===== src/rtl/lfu_replace_ctrl_if.sv =====
// lfu_replace_ctrl_if
// Request/response bundle for the LFU replacement controller.
//   req_valid/req_ready : request handshake (accepted when both high)
//   req_set             : target set index
//   req_hit             : 1 = hit on req_way, 0 = miss (victim wanted)
//   req_inv             : 1 = invalidate req_way (overrides req_hit)
//   req_way             : hit/invalidate way, ignored on a miss
//   rsp_valid           : one-cycle pulse, update complete
//   rsp_way             : way that was updated (held between pulses)
//   rsp_aged            : set was halved during this operation (held)
// master drives requests, slave is the controller.
interface lfu_replace_ctrl_if #(
    parameter int SETS = 4
);
    localparam int SW = (SETS > 1) ? $clog2(SETS) : 1;

    logic          req_valid;
    logic          req_ready;
    logic [SW-1:0] req_set;
    logic          req_hit;
    logic          req_inv;
    logic [1:0]    req_way;
    logic          rsp_valid;
    logic [1:0]    rsp_way;
    logic          rsp_aged;

    modport master (
        output req_valid, req_set, req_hit, req_inv, req_way,
        input  req_ready, rsp_valid, rsp_way, rsp_aged
    );

    modport slave (
        input  req_valid, req_set, req_hit, req_inv, req_way,
        output req_ready, rsp_valid, rsp_way, rsp_aged
    );
endinterface


===== src/rtl/lfu_replace_ctrl.sv =====
// lfu_replace_ctrl
// Least-frequently-used replacement controller for SETS x 4-way sets.
// Each way has a saturating-by-aging W-bit use counter. Hits increment,
// misses pick the lowest-count way (lowest index on ties) and set it to 1,
// invalidates clear it. A hit on a saturated counter halves the whole set
// and then bumps the target.
// Ports:
//   clk : clock, rising edge
//   rst : synchronous active-high reset
//   bus : lfu_replace_ctrl_if slave modport (request/response bundle)
module lfu_replace_ctrl #(
    parameter int W    = 4,
    parameter int SETS = 4
) (
    input  logic                clk,
    input  logic                rst,
    lfu_replace_ctrl_if.slave   bus
);
    localparam int SW = (SETS > 1) ? $clog2(SETS) : 1;
    localparam logic [W-1:0] CNT_MAX = '1;

    localparam logic [1:0] IDLE   = 2'd0;
    localparam logic [1:0] LOOKUP = 2'd1;
    localparam logic [1:0] UPDATE = 2'd2;
    localparam logic [1:0] AGE    = 2'd3;

    logic [1:0]    state;
    logic [SW-1:0] set_q;
    logic          hit_q;
    logic          inv_q;
    logic [1:0]    way_q;
    logic [1:0]    tgt_q;
    logic [1:0]    rsp_way_q;
    logic          rsp_aged_q;

    logic [W-1:0]  cnt [SETS][4];
    logic [W-1:0]  set_cnt [4];
    logic [W-1:0]  min_cnt;
    logic [1:0]    victim;
    logic          upd_sat;
    logic          rsp_fire;

    always_comb begin
        for (int i = 0; i < 4; i++) begin
            set_cnt[i] = cnt[set_q][i];
        end
    end

    // Strict less-than keeps the earliest way on ties.
    always_comb begin
        victim  = 2'd0;
        min_cnt = set_cnt[0];
        for (int i = 1; i < 4; i++) begin
            if (set_cnt[i] < min_cnt) begin
                victim  = 2'(i);
                min_cnt = set_cnt[i];
            end
        end
    end

    // A hit on a saturated counter skips the response and goes to aging.
    always_comb begin
        upd_sat  = hit_q && !inv_q && (set_cnt[tgt_q] == CNT_MAX);
        rsp_fire = !rst && (((state == UPDATE) && !upd_sat) || (state == AGE));
    end

    // Response fields show the live result during the pulse, then hold.
    always_comb begin
        bus.req_ready = (state == IDLE) && !rst;
        bus.rsp_valid = rsp_fire;
        bus.rsp_way   = rsp_fire ? tgt_q : rsp_way_q;
        bus.rsp_aged  = rsp_fire ? (state == AGE) : rsp_aged_q;
    end

    always_ff @(posedge clk) begin
        if (rst) begin
            state      <= IDLE;
            set_q      <= '0;
            hit_q      <= 1'b0;
            inv_q      <= 1'b0;
            way_q      <= 2'd0;
            tgt_q      <= 2'd0;
            rsp_way_q  <= 2'd0;
            rsp_aged_q <= 1'b0;
            for (int s = 0; s < SETS; s++) begin
                for (int w = 0; w < 4; w++) begin
                    cnt[s][w] <= '0;
                end
            end
        end else begin
            case (state)
                IDLE: begin
                    if (bus.req_valid) begin
                        set_q <= bus.req_set;
                        hit_q <= bus.req_hit;
                        inv_q <= bus.req_inv;
                        way_q <= bus.req_way;
                        state <= LOOKUP;
                    end
                end
                LOOKUP: begin
                    tgt_q <= (inv_q || hit_q) ? way_q : victim;
                    state <= UPDATE;
                end
                UPDATE: begin
                    if (inv_q) begin
                        cnt[set_q][tgt_q] <= '0;
                    end else if (!hit_q) begin
                        cnt[set_q][tgt_q] <= W'(1);
                    end else if (!upd_sat) begin
                        cnt[set_q][tgt_q] <= set_cnt[tgt_q] + 1'b1;
                    end
                    state <= upd_sat ? AGE : IDLE;
                end
                AGE: begin
                    // Halve the whole set and credit the target in one write.
                    for (int w = 0; w < 4; w++) begin
                        if (2'(w) == tgt_q) begin
                            cnt[set_q][w] <= (set_cnt[w] >> 1) + 1'b1;
                        end else begin
                            cnt[set_q][w] <= set_cnt[w] >> 1;
                        end
                    end
                    state <= IDLE;
                end
                default: state <= IDLE;
            endcase
            if (rsp_fire) begin
                rsp_way_q  <= tgt_q;
                rsp_aged_q <= (state == AGE);
            end
        end
    end
endmodule


===== src/flat_wrapper.sv =====
// flat-port wrapper written by rule: the top's interface ports become plain ports
module lfu_replace_ctrl_flat 
#(
    parameter int W    = 4,
    parameter int SETS = 4
)
  (clk, rst, bus_req_valid, bus_req_set, bus_req_hit, bus_req_inv, bus_req_way, bus_req_ready, bus_rsp_valid, bus_rsp_way, bus_rsp_aged);
  lfu_replace_ctrl_if #(.SETS(SETS)) bus_i ();
  input  logic clk;
  input  logic rst;
  input wire logic [$bits(bus_i.req_valid)-1:0] bus_req_valid;
  input wire logic [$bits(bus_i.req_set)-1:0] bus_req_set;
  input wire logic [$bits(bus_i.req_hit)-1:0] bus_req_hit;
  input wire logic [$bits(bus_i.req_inv)-1:0] bus_req_inv;
  input wire logic [$bits(bus_i.req_way)-1:0] bus_req_way;
  output wire logic [$bits(bus_i.req_ready)-1:0] bus_req_ready;
  output wire logic [$bits(bus_i.rsp_valid)-1:0] bus_rsp_valid;
  output wire logic [$bits(bus_i.rsp_way)-1:0] bus_rsp_way;
  output wire logic [$bits(bus_i.rsp_aged)-1:0] bus_rsp_aged;
  assign bus_i.req_valid = bus_req_valid;
  assign bus_i.req_set = bus_req_set;
  assign bus_i.req_hit = bus_req_hit;
  assign bus_i.req_inv = bus_req_inv;
  assign bus_i.req_way = bus_req_way;
  assign bus_req_ready = bus_i.req_ready;
  assign bus_rsp_valid = bus_i.rsp_valid;
  assign bus_rsp_way = bus_i.rsp_way;
  assign bus_rsp_aged = bus_i.rsp_aged;
  lfu_replace_ctrl #(.W(W), .SETS(SETS)) u_core (.clk(clk), .rst(rst), .bus(bus_i));
endmodule

===== config.mk =====
export PLATFORM = ihp-sg13g2
export DESIGN_NAME = lfu_replace_ctrl_flat
export DESIGN_NICKNAME = d
export VERILOG_FILES = /design/src/rtl/lfu_replace_ctrl_if.sv /design/src/rtl/lfu_replace_ctrl.sv /design/src/flat_wrapper.sv
export SDC_FILE = /design/constraint.sdc
export NUM_CORES = 1
export LEC_CHECK = 0
export ABC_AREA = 1
export BUFFER_PORTS_ARGS = -buffer_cell sg13g2_buf_2
export CORE_UTILIZATION = 52
export DETAILED_ROUTE_END_ITERATION = 16
export GPL_TIMING_DRIVEN = 0
export PLACE_DENSITY = 0.7
export SLEW_MARGIN = 15
export SYNTH_ARGS = -nofsm -noshare
export SYNTH_HDL_FRONTEND = slang
export SYNTH_SLANG_ARGS = --single-unit

===== constraint.sdc =====
create_clock -name clk -period 2 [get_ports clk]
set_input_delay 0.3 -clock clk [delete_from_list [all_inputs] [get_ports clk]]
set_output_delay 0.3 -clock clk [all_outputs]
set_load 0.03 [all_outputs]

=== Word level (Yosys, flattened, before mapping) ===
Memory sizes are Yosys's and may differ from the RTL's. A register that Yosys moved wholly into a read port is not among the register bits.
Cells that the tools add are included.

* Register bits after elaboration: 13
* Memory bits (writable): 64
* Bits of input ports: 9
* Output and inout port bits: 5
* Memories kept: 1

* Add/sub/neg operators: 5
* Order comparisons: 5
* Equal/unequal tests: 8
* Muxes and demuxes: 134
* Bitwise operators: 65
* Reduce and logical (&&, ||, !) cells: 15

{| class="wikitable"
|+ Memory list
! memory !! depth !! bits a word !! rd ports !! clocked after Yosys merged registers in !! write ports !! RTL line !! text
|-
| u_core.cnt || 4 || 16 || 1 || 1 || 4 || lfu_replace_ctrl.sv:36 || <nowiki>logic [W-1:0] cnt [SETS][4];</nowiki>
|}

{| class="wikitable"
|+ Operators by type and width
! operator !! number
|-
| $mux W1 || 112
|-
| $mux W16 || 5
|-
| $or A1 B1 Y1 || 64
|-
| $mux W4 || 5
|-
| $mux W2 || 9
|-
| $add A3 B1 Y4 const B || 4
|-
| $reduce_or A16 Y1 || 1
|-
| $lt A4 B4 Y1 || 3
|-
| $bmux W4 S2 || 1
|-
| $demux W4 S2 || 1
|-
| $pmux W2 S4 || 1
|-
| $logic_and A1 B1 Y1 || 6
|-
| $add A4 B1 Y4 const B || 1
|-
| $eq A2 B2 Y1 const A || 2
|-
| $eq A2 B2 Y1 const B || 2
|-
| $eq A4 B4 Y1 const B || 1
|-
| $logic_not A2 Y1 || 2
|-
| $ge A3 B3 Y1 const B || 1
|-
| $logic_not A1 Y1 || 3
|-
| $lt A3 B1 Y1 const B || 1
|-
| $not A2 Y3 || 1
|-
| $eq A1 B2 Y1 const A || 1
|-
| $eq A2 B1 Y1 const B || 1
|-
| $logic_or A1 B1 Y1 || 2
|-
| other kinds (2) || 2
|}

=== Logic depth before layout (Yosys ltp) ===
Gate-level depths: netlist of the first run.

* Depth in word-level cells: 17
* Depth in mapped cells: 27

=== Least setup slack after synthesis of the first run ===
No wires, ideal clock.

* Path kind: register to output
* Start: register (tool-made name)
* End: output bus_rsp_way[0]
* Arrival time: 1664 ps
* Path slack: 36 ps
* Cell stages (with the launch flop): 20
* Buffers on the path: 4
* Cells stage by stage: dfrbpq_1 > buf_16 > buf_16 > buf_8 > a21oi_1 > o21ai_1 > nand2_1 > inv_1 > a22oi_1 > and2_1 > buf_4 > nor2_2 > nand2_2 > or2_2 > nor4_1 > inv_1 > nand2_1 > nor2_1 > a21oi_1 > inv_1

{| class="wikitable"
|+ RTL lines
! item !! RTL line !! text
|-
| end, declared || flat_wrapper.sv:18 || <nowiki>output wire logic [$bits(bus_i.rsp_way)-1:0] bus_rsp_way;</nowiki>
|}

==> impl_metrics.json, run 1 <==
{
  "synth_area_leader_cell": "dfrbpq_1",
  "seq_area_frac_synth": 0.425,
  "rows": 34,
  "drv_cap": 0,
  "clkLatencyLatePin_ns": 0.34,
  "ff_latch_area_sq_um": 3870,
  "crit_path_end_kind": "output port",
  "worstHoldStart": "rst",
  "drv_fanout": 1,
  "crit_required_ns": 1.70,
  "core_sq_um": 17000,
  "dpl.hpwl_microns": 14000,
  "vdd_drop_max_uv": 7630,
  "nets": 910,
  "cts_sinks": 79,
  "wl_microns": 20000,
  "place.gp.congestion": 0.495,
  "rsz0062_at_grt": "true",
  "synth_area_sq_um": 9100,
  "period_share": 1.29,
  "ys.flop_type": "dfrbpq_1",
  "synth_warnings": 1,
  "worst_slack_ns": -0.574,
  "synth_area_leaders": "dfrbpq_1 43%, nand2_1 14%, o21ai_1 10%",
  "cp_max_fo": 8,
  "cts_tree": "done",
  "dp_cells": 807,
  "grt_pass1_vias": 4978,
  "postRouteAntennaNets": 0,
  "dr.first_iter.drc_count": 342,
  "worst_pin_slew_ns": 0.474,
  "cts_hold_buf": 0,
  "cp-start-kind": "flop",
  "fin_skew_ns": 0.0119,
  "dieArea_sq_um": 28000,
  "fin_cells": 900,
  "route.detailed.drc": 0,
  "worstReg2RegEnd": "u_core.tgt_q[0]",
  "worst_path_max_delay_cell": "dfrbpq_2",
  "placed_area_sq_um": 9890,
  "path_delay_family": "buffers and inverters",
  "setup_viol": 71,
  "start_util": 0.536,
  "wl_per_cell_microns": 22.2,
  "grt_max_degree": 17,
  "final_core_util": 0.685,
  "n_tap_cell": 0,
  "ff2ff_path_depth": 30,
  "finalHoldViolCount": 0,
  "diodes": 0,
  "num_vias": 5044,
  "worst_path_most_repeated_cell": "buf_16",
  "cp_num_buf_inv": 12,
  "num-fill-cells": 864,
  "wl_metal4_microns": 1850,
  "synth_most_common_cell": "nand2_1",
  "path_clk_slew_ns": 0.04,
  "multiInputGateArea_sq_um": 4310,
  "synthTopCellsByCount": "177 x nand2_1, 126 x inv_1, 104 x o21ai_1",
  "portBuffers": 13,
  "grt_use_total": 0.100,
  "ys_ff_latch": 79,
  "outcome": "complete, but fails checks",
  "clock_path_buffers": 2,
  "whs_path_depth": 3,
  "whs_ns": 0.168,
  "criticalPathCategory": "reg2out",
  "leakage_nw": 407,
  "die_h_microns": 167,
  "cp_cell_sequence": "buf_16 > buf_16 > buf_16 > buf_16 > buf_16 > buf_16 > buf_16 > o21ai_1 > nand2_2 > inv_2 > a22oi_1 > nand3_1 > nand2_2 > or2_2 > nor4_2 > buf_1 > inv_2 > nand2_2 > nor2_2 > a21oi_2 > inv_2 > buf_8",
  "wl_metal2_microns": 9550,
  "cts_buffers": 17,
  "period_needed_ns": 2.57,
  "slew_headroom": 0.811,
  "cts_root_buf": "buf_4",
  "syn_to_final_growth_pct": 27.7,
  "ys_types": 31,
  "syn_avg_cell_area_sq_um": 13.0,
  "ff2ff_setup_slack_ns": -0.35,
  "synth_top_area_frac": 0.425,
  "slowest_delay_ns": 0.20,
  "grt_pass1_wl_microns": 31800,
  "hold_path_end": "u_core.rsp_way_q[1]",
  "synthCells": 701,
  "p_per_area_nw_per_um2": 326,
  "cp_data_arrival_time_ns": 2.27,
  "antenna_found_initial": 0,
  "die_x_microns": 167,
  "drv_slew": 0,
  "overflow": 0,
  "dr.pass1.iters": 4,
  "drive_gt1_frac": 0.256,
  "viasPerCell": 5.60,
  "fin_area_sq_um": 11600,
  "hold_class": "in2reg",
  "ios": 14,
  "violations": "max-fanout violations, negative setup slack",
  "wl_metal3_microns": 8580,
  "fmax_mhz": 389,
  "htree_num_levels": 4
}
routing by layer:
metal	vias up	GRT usage	share of wire
Metal1	2569	-	-
Metal4	4	0.0150	0.093
Metal5	-	0	0.00080
Metal2	2198	0.248	0.48
Metal3	273	0.152	0.43
worst max path at each step:
stage                     slack (ns)  cells past startpoint        endpoint  startpoint
after floorplan                 0.04                     19  bus_rsp_way[0]        flop
after global placement         -0.27                     18  bus_rsp_way[1]        flop
after detailed placement       -0.91                     21  bus_rsp_way[1]        flop
after CTS                      -0.58                     21  bus_rsp_way[0]        flop
after global routing           -0.74                     22  bus_rsp_way[0]        flop
final                          -0.57                     22  bus_rsp_way[0]        flop
worst reg2reg max path: cells and delay by family, from the launching register on:
| kind | cells | stage delay, ns |
|---|---|---|
| flip-flops | 1 | 0.20 |
| AO/OA/AOI/OAI | 1 | 0.07 |
| AND/OR/NAND/NOR | 22 | 1.47 |
| buffers and inverters | 7 | 0.51 |
cells by family after synthesis:
kind of cell / count (synthesis) / share of synthesized area
other: 1 / 0.000798
AO/OA/AOI/OAI: 148 / 0.150
buffers and inverters: 148 / 0.129
XOR/XNOR: 4 / 0.00638
AND/OR/NAND/NOR: 321 / 0.288
flip-flops: 79 / 0.425
cell type report:
cell class                 instances  share of cell area
tie                               79              0.0493
buffer                            18              0.0392
inverter                         128              0.0712
sequential                        79               0.333
clock inverter                     1            0.000468
timing repair buffer             105               0.101
clock buffer                      17              0.0337
multi-input combinational        473               0.371
where the power goes:
part / switching, mW / internal (mW)
clock network: 0.421 / 0.604
logic: 0.349 / 0.242
registers: 0.00999 / 2.16
sequential cells by signal, indices dropped and copies added, names as in the netlist, named ones only:
| register | flops |
|---|---|
| u_core.tgt_q | 2 |
| u_core.inv_q | 1 |
| u_core.rsp_way_q | 2 |
| u_core.hit_q | 1 |
| u_core.cnt | 64 |
| u_core.set_q | 2 |
| u_core.way_q | 2 |
| u_core.rsp_aged_q | 1 |
| u_core.state | 2 |
metrics by stage:
stage / total power [mW] / setup WS, ns / setup TNS (ns)
CTS: 3.76 / -0.577 / -22.78
detailed placement: 2.64 / -0.913 / -58.64
global route: 3.93 / -0.738 / -31.50
global placement: 2.62 / -0.266 / -4.08
finish: 3.79 / -0.574 / -20.68
floorplan: 2.52 / 0.0356 / 0
layout by cell type (no fill, tap or decap), types with 5 or more instances in the layout:
cell      count
buf_4        12
inv_2        13
nand2_2      87
tiehi        79
dfrbpq_1     77
a22oi_1       5
buf_16       12
nor2_2       20
buf_8        25
inv_1       102
buf_1        59
buf_2        32
a21oi_2       5
nand3_1      34
inv_4        12
nand2_1     123
a21oi_1      33
nor2_1       39
o21ai_1     104
timing repair:
item                       4_1_cts  5_1_grt
gates resized for setup        106       49
setup buffers                   89       21
pin swaps                       37       31
setup endpoints to repair       75       75
Power figures use the tool's default switching activity.
==> run 2, diff against run 1 <==
- CTS_BUF_LIST: unset -> sg13g2_buf_16
==> run 2 against run 1 <==
Compared with the run above: the flow still finishes with violations (max-fanout violations, negative setup slack); clock skew rose by 0.0054 ns; register-to-register slack barely moved; worst hold slack gained 0.12 ns; worst setup slack improved by 0.18 ns; global-route usage increased by 0.092 points; routed wire length is 3.6% higher; critical path depth shrank 2; combinational power is 7.4% higher; highest routed layer unchanged.
==> impl_metrics.json, run 2 (synthesis gave the netlist of run 1 again) <==
{
  "hold_class": "in2reg",
  "dpl.hpwl_microns": 14000,
  "fmax_mhz": 418,
  "switching_share": 0.198,
  "final_core_util": 0.723,
  "drv_slew": 0,
  "num-fill-cells": 792,
  "worst_slack_ns": -0.395,
  "cts_buffers": 17,
  "htree_num_levels": 4,
  "p_per_area_nw_per_um2": 372,
  "ff_latch_area_sq_um": 3870,
  "final_cell_mix": "120 x nand2_1, 104 x o21ai_1, 103 x inv_1, 90 x nand2_2, 89 x buf_1",
  "grt_pass1_vias": 5050,
  "cp_data_arrival_time_ns": 2.09,
  "ff2ff_setup_slack_ns": -0.36,
  "hold_path_end": "u_core.hit_q",
  "criticalPathCategory": "reg2out",
  "violations": "max-fanout violations, negative setup slack",
  "placed_area_sq_um": 9890,
  "grt_pass1_wl_microns": 32300,
  "route.detailed.drc": 0,
  "crit_path_end_kind": "output port",
  "sequentialPowerShare": 0.477,
  "whs_path_depth": 3,
  "grt_use_total": 0.101,
  "outcome": "complete, but fails checks",
  "cp-start-kind": "flop",
  "multiInputGateArea_sq_um": 4320,
  "viasPerCell": 5.70,
  "intPower_mw": 3.66,
  "die_h_microns": 167,
  "ff2ff_path_depth": 28,
  "worstReg2RegEnd": "u_core.tgt_q[0]",
  "leakage_nw": 388,
  "postRouteAntennaNets": 0,
  "worst_pin_slew_ns": 0.495,
  "num_vias": 5298,
  "p_comb_frac": 0.139,
  "worstHoldStart": "bus_req_hit",
  "drv_fanout": 1,
  "overflow": 0,
  "top_register": "u_core.cnt",
  "syn_to_final_growth_pct": 34.9,
  "grt_max_degree": 17,
  "p_switching_mw": 0.902,
  "crit_required_ns": 1.70,
  "slew_headroom": 0.802,
  "final_common_cell": "nand2_1",
  "nets": 940,
  "cts_root_buf": "buf_16",
  "core_sq_um": 17000,
  "finalHoldViolCount": 0,
  "portBuffers": 13,
  "wl_microns": 20700,
  "place.gp.congestion": 0.495,
  "start_util": 0.536,
  "path_clk_slew_ns": 0.02,
  "cts_tree": "done",
  "vdd_drop_max_uv": 6820,
  "antenna_found_initial": 0,
  "rows": 34,
  "drive_gt1_frac": 0.249,
  "drv_cap": 0,
  "largest_reg_flops": 64,
  "period_needed_ns": 2.39,
  "dieArea_sq_um": 28000,
  "p_clk_frac": 0.384,
  "setup_viol": 72,
  "cts_hold_buf": 0,
  "cts_sinks": 79,
  "wl_per_cell_microns": 22.3,
  "clkLatencyLatePin_ns": 0.22,
  "dr.pass1.iters": 4,
  "period_share": 1.20,
  "n_tap_cell": 0,
  "cp_max_fo": 8,
  "diodes": 0,
  "dr.first_iter.drc_count": 433,
  "fin_skew_ns": 0.0173,
  "rsz0062_at_grt": "true",
  "die_x_microns": 167,
  "fin_area_sq_um": 12300,
  "clock_path_buffers": 2,
  "ios": 14
}
run 2: cell count changes in the layout (fill, tap and decap cells not counted), sizes merged:
cell | before | now
buf | 140 | 170
run 2: power groups by stage:
stage / Combinational [mW] / Sequential [mW] / Clock [mW]
after floorplan: 0.336 / 2.19 / 0
after global placement: 0.429 / 2.19 / 0
after detailed placement: 0.451 / 2.19 / 0
after CTS: 0.589 / 2.18 / 1.77
after global routing: 0.682 / 2.18 / 1.84
final: 0.635 / 2.18 / 1.75
run 2: stage by stage:
| stage | hold slack, ns | total power [mW] | setup slack [ns] | setup TNS (ns) | instances |
|---|---|---|---|---|---|
| final | 0.293 | 4.56 | -0.395 | -19.28 | 930 |
| after detailed placement | 0.290 | 2.64 | -0.913 | -58.64 | 807 |
| after global routing | 0.258 | 4.70 | -0.556 | -30.15 | 930 |
| after global placement | 0.290 | 2.62 | -0.266 | -4.08 | 792 |
| after CTS | 0.272 | 4.53 | -0.437 | -15.53 | 920 |
| after floorplan | 0.269 | 2.52 | 0.0356 | 0 | 779 |
run 2: worst max path at each step:
| stage | start | end | slack, ns | depth (start not counted) |
|---|---|---|---|---|
| global placement | flop | bus_rsp_way[1] | -0.27 | 18 |
| floorplan | flop | bus_rsp_way[0] | 0.04 | 19 |
| finish | flop | bus_rsp_way[0] | -0.39 | 20 |
| CTS | flop | bus_rsp_way[0] | -0.44 | 21 |
| detailed placement | flop | bus_rsp_way[1] | -0.91 | 21 |
| global route | flop | bus_rsp_way[0] | -0.56 | 20 |
run 2: critical path, stage by stage, from the launching register on:
cell,delay (ns)
dfrbpq_2,0.23
buf_16,0.10
buf_16,0.07
buf_16,0.07
buf_16,0.07
buf_16,0.07
buf_16,0.07
o21ai_1,0.12
nand2_2,0.09
inv_2,0.04
a22oi_1,0.08
nand3_1,0.09
nand2_2,0.06
or2_2,0.15
nor4_2,0.11
inv_1,0.08
nand2_2,0.08
nor2_2,0.05
a21oi_2,0.08
inv_2,0.05
buf_8,0.08
run 2: metal layers:
layer / wire, microns / vias up / GRT usage
Metal5: 59 / - / 0
Metal4: 2070 / 5 / 0.00731
Metal3: 8670 / 331 / 0.152
Metal2: 9910 / 2329 / 0.259
Metal1: - / 2633 / -
run 2: what timing repair did:
| item | in CTS | in global routing |
|---|---|---|
| setup buffers | 112 | 23 |
| endpoints found under the setup margin | 75 | 75 |
| pin swaps | 43 | 40 |
| gates resized for setup | 128 | 31 |
run 2: area by class of cell:
type	instances	share of cell area
multi-input combinational	473	0.352
sequential	79	0.316
timing repair buffer	135	0.121
inverter	128	0.0673
clock buffer	17	0.0628
tie	79	0.0467
buffer	18	0.0342
clock inverter	1	0.000444
==> run 3, diff against run 2 <==
- PLACE_DENSITY: 0.7 -> 0.73
- clock period: 2 -> 2.1 ns (I/O delays scaled with it)
==> run 3 against run 2 <==
Compared with the run above: the flow still finishes with violations (max-fanout violations, negative setup slack); via count shrank 6.4%; clock skew shrank 0.013 ns; global-route usage shrank 0.60 points; non-clock buffer count shrank 39; clock power shrank 6%; core utilization shrank 2.6 points; design area shrank 3.6%; largest cell class unchanged.
==> impl_metrics.json, run 3 (synthesis gave the netlist of run 1 again) <==
{
  "outcome": "complete, but fails checks",
  "violations": "max-fanout violations, negative setup slack",
  "dr.pass1.iters": 5,
  "clkLatencyLatePin_ns": 0.21,
  "crit_required_ns": 1.78,
  "drv_slew": 0,
  "wl_microns": 19700,
  "top_register": "u_core.cnt",
  "grt_pass1_wl_microns": 30000,
  "fin_area_sq_um": 11800,
  "fmax_mhz": 415,
  "nets": 901,
  "period_needed_ns": 2.41,
  "rsz0062_at_grt": "true",
  "vdd_drop_max_uv": 7070,
  "diodes": 0,
  "clock_path_buffers": 2,
  "syn_to_final_growth_pct": 29.9,
  "start_util": 0.536,
  "cts_buffers": 17,
  "cp-endpoint": "bus_rsp_aged",
  "wl_metal4_microns": 1610,
  "dr.first_iter.drc_count": 403,
  "rows": 34,
  "drv_fanout": 1,
  "p_per_area_nw_per_um2": 360,
  "wl_metal2_microns": 9970,
  "drive_gt1_frac": 0.245,
  "die_h_microns": 167,
  "final_common_cell": "nand2_1",
  "crit_path_end_kind": "output port",
  "setup_viol": 71,
  "worstReg2RegEnd": "u_core.cnt[1][0]",
  "grt_pass1_vias": 4678,
  "cp_data_arrival_time_ns": 2.10,
  "core_sq_um": 17000,
  "die_x_microns": 167,
  "num_vias": 4961,
  "final_cell_mix": "122 x nand2_1, 104 x o21ai_1, 102 x inv_1, 88 x nand2_2, 79 x tiehi",
  "fin_setup_tns_ns": -14.59,
  "period_share": 1.15,
  "dieArea_sq_um": 28000,
  "drv_cap": 0,
  "overflow": 0,
  "leakage_nw": 413,
  "cts_sinks": 79,
  "dpl.hpwl_microns": 14000,
  "postRouteAntennaNets": 0,
  "wl_per_cell_microns": 22.1,
  "wl_metal3_microns": 8090,
  "criticalPathCategory": "reg2out",
  "place.gp.congestion": 0.501,
  "ios": 14,
  "antenna_found_initial": 0,
  "cp-start-kind": "flop",
  "worst_slack_ns": -0.311,
  "place_ws_ns": -0.793,
  "cts_tree": "done",
  "htree_num_levels": 4,
  "path_clk_slew_ns": 0.02,
  "fin_skew_ns": 0.00414,
  "largest_reg_flops": 64,
  "ff2ff_setup_slack_ns": -0.26,
  "slew_headroom": 0.806,
  "final_core_util": 0.697,
  "n_tap_cell": 0,
  "cp_max_fo": 8,
  "route.detailed.drc": 0,
  "ff2ff_path_depth": 25,
  "worst_pin_slew_ns": 0.486,
  "viasPerCell": 5.57,
  "placed_area_sq_um": 9890,
  "grt_max_degree": 17,
  "hold_class": "reg2reg",
  "finalHoldViolCount": 0,
  "num-fill-cells": 791,
  "portBuffers": 13,
  "grt_use_total": 0.0954,
  "cts_root_buf": "buf_16"
}
==> run 3: changes by cell type in the layout (fill, tap and decap cells not counted), moves of 2 or more <==
| cell | change |
|---|---|
| buf_1 | -27 |
| buf_16 | -3 |
| buf_2 | -6 |
| buf_4 | -3 |
| inv_2 | +3 |
| inv_4 | -2 |
| nand2_1 | +2 |
| nand2_2 | -2 |
==> run 3: layer usage <==
layer | vias up | part of all wire | track usage
Metal1 | 2551 | - | -
Metal4 | 4 | 0.082 | 0.00520
Metal5 | - | 0.0012 | 0
Metal2 | 2147 | 0.51 | 0.251
Metal3 | 259 | 0.41 | 0.139
==> run 3: area by class of cell <==
class | instances | area [sq um] | share of cell area
Tie cell | 79 | 573 | 0.0485
Inverter | 128 | 820 | 0.0694
Clock buffer | 17 | 771 | 0.0652
Multi-Input combinational cell | 473 | 4310 | 0.365
Buffer | 19 | 443 | 0.0374
Sequential cell | 79 | 3870 | 0.327
Timing Repair Buffer | 95 | 1030 | 0.0867
Clock inverter | 1 | 5.44 | 0.000460
==> run 3: how the worst min path moves through the flow <==
stage / from / endpoint / slack (ns) / depth (start not counted)
6_report: u_core.cnt[1][7] / u_core.cnt[1][7] / 0.30 / 2
5_1_grt: bus_req_way[0] / u_core.way_q[0] / 0.29 / 3
4_1_cts: bus_req_way[1] / u_core.way_q[1] / 0.29 / 3
3_5_place_dp: u_core.cnt[1][7] / u_core.cnt[1][7] / 0.29 / 2
3_3_place_gp: u_core.cnt[0][12] / u_core.cnt[0][12] / 0.29 / 2
2_1_floorplan: u_core.way_q[0] / u_core.way_q[0] / 0.27 / 2
==> run 3: timing repair <==
action	4_1_cts	5_1_grt
hold buffers	0	0
gates resized for setup	104	38
setup endpoints to repair	75	73
setup buffers	52	22
pin swaps	30	23
==> run 3: metrics by stage <==
stage,total power [mW],instances,hold slack (ns)
final,4.26,891,0.297
after floorplan,2.40,779,0.269
after global routing,4.38,891,0.293
after detailed placement,2.51,807,0.291
after CTS,4.23,876,0.291
after global placement,2.49,792,0.289
==> run 3: report_power, final <==
group | switching [mW] | internal [mW] | total (mW)
Combinational | 0.320 | 0.211 | 0.531
Sequential | 0.00945 | 2.06 | 2.07
Clock | 0.487 | 1.17 | 1.65
Total | 0.817 | 3.44 | 4.26
==> run 3: critical path, stage by stage, from the launching register on <==
cell	delay [ns]
dfrbpq_2	0.19
buf_16	0.09
buf_16	0.08
buf_16	0.07
buf_16	0.07
buf_16	0.07
buf_8	0.08
buf_16	0.07
o21ai_1	0.12
nand2_2	0.08
inv_2	0.04
a22oi_1	0.07
nand3_1	0.08
nand2_2	0.07
or2_2	0.15
nor4_2	0.11
inv_1	0.06
nand2_2	0.08
nand2_1	0.09
nand2_1	0.06
buf_4	0.13
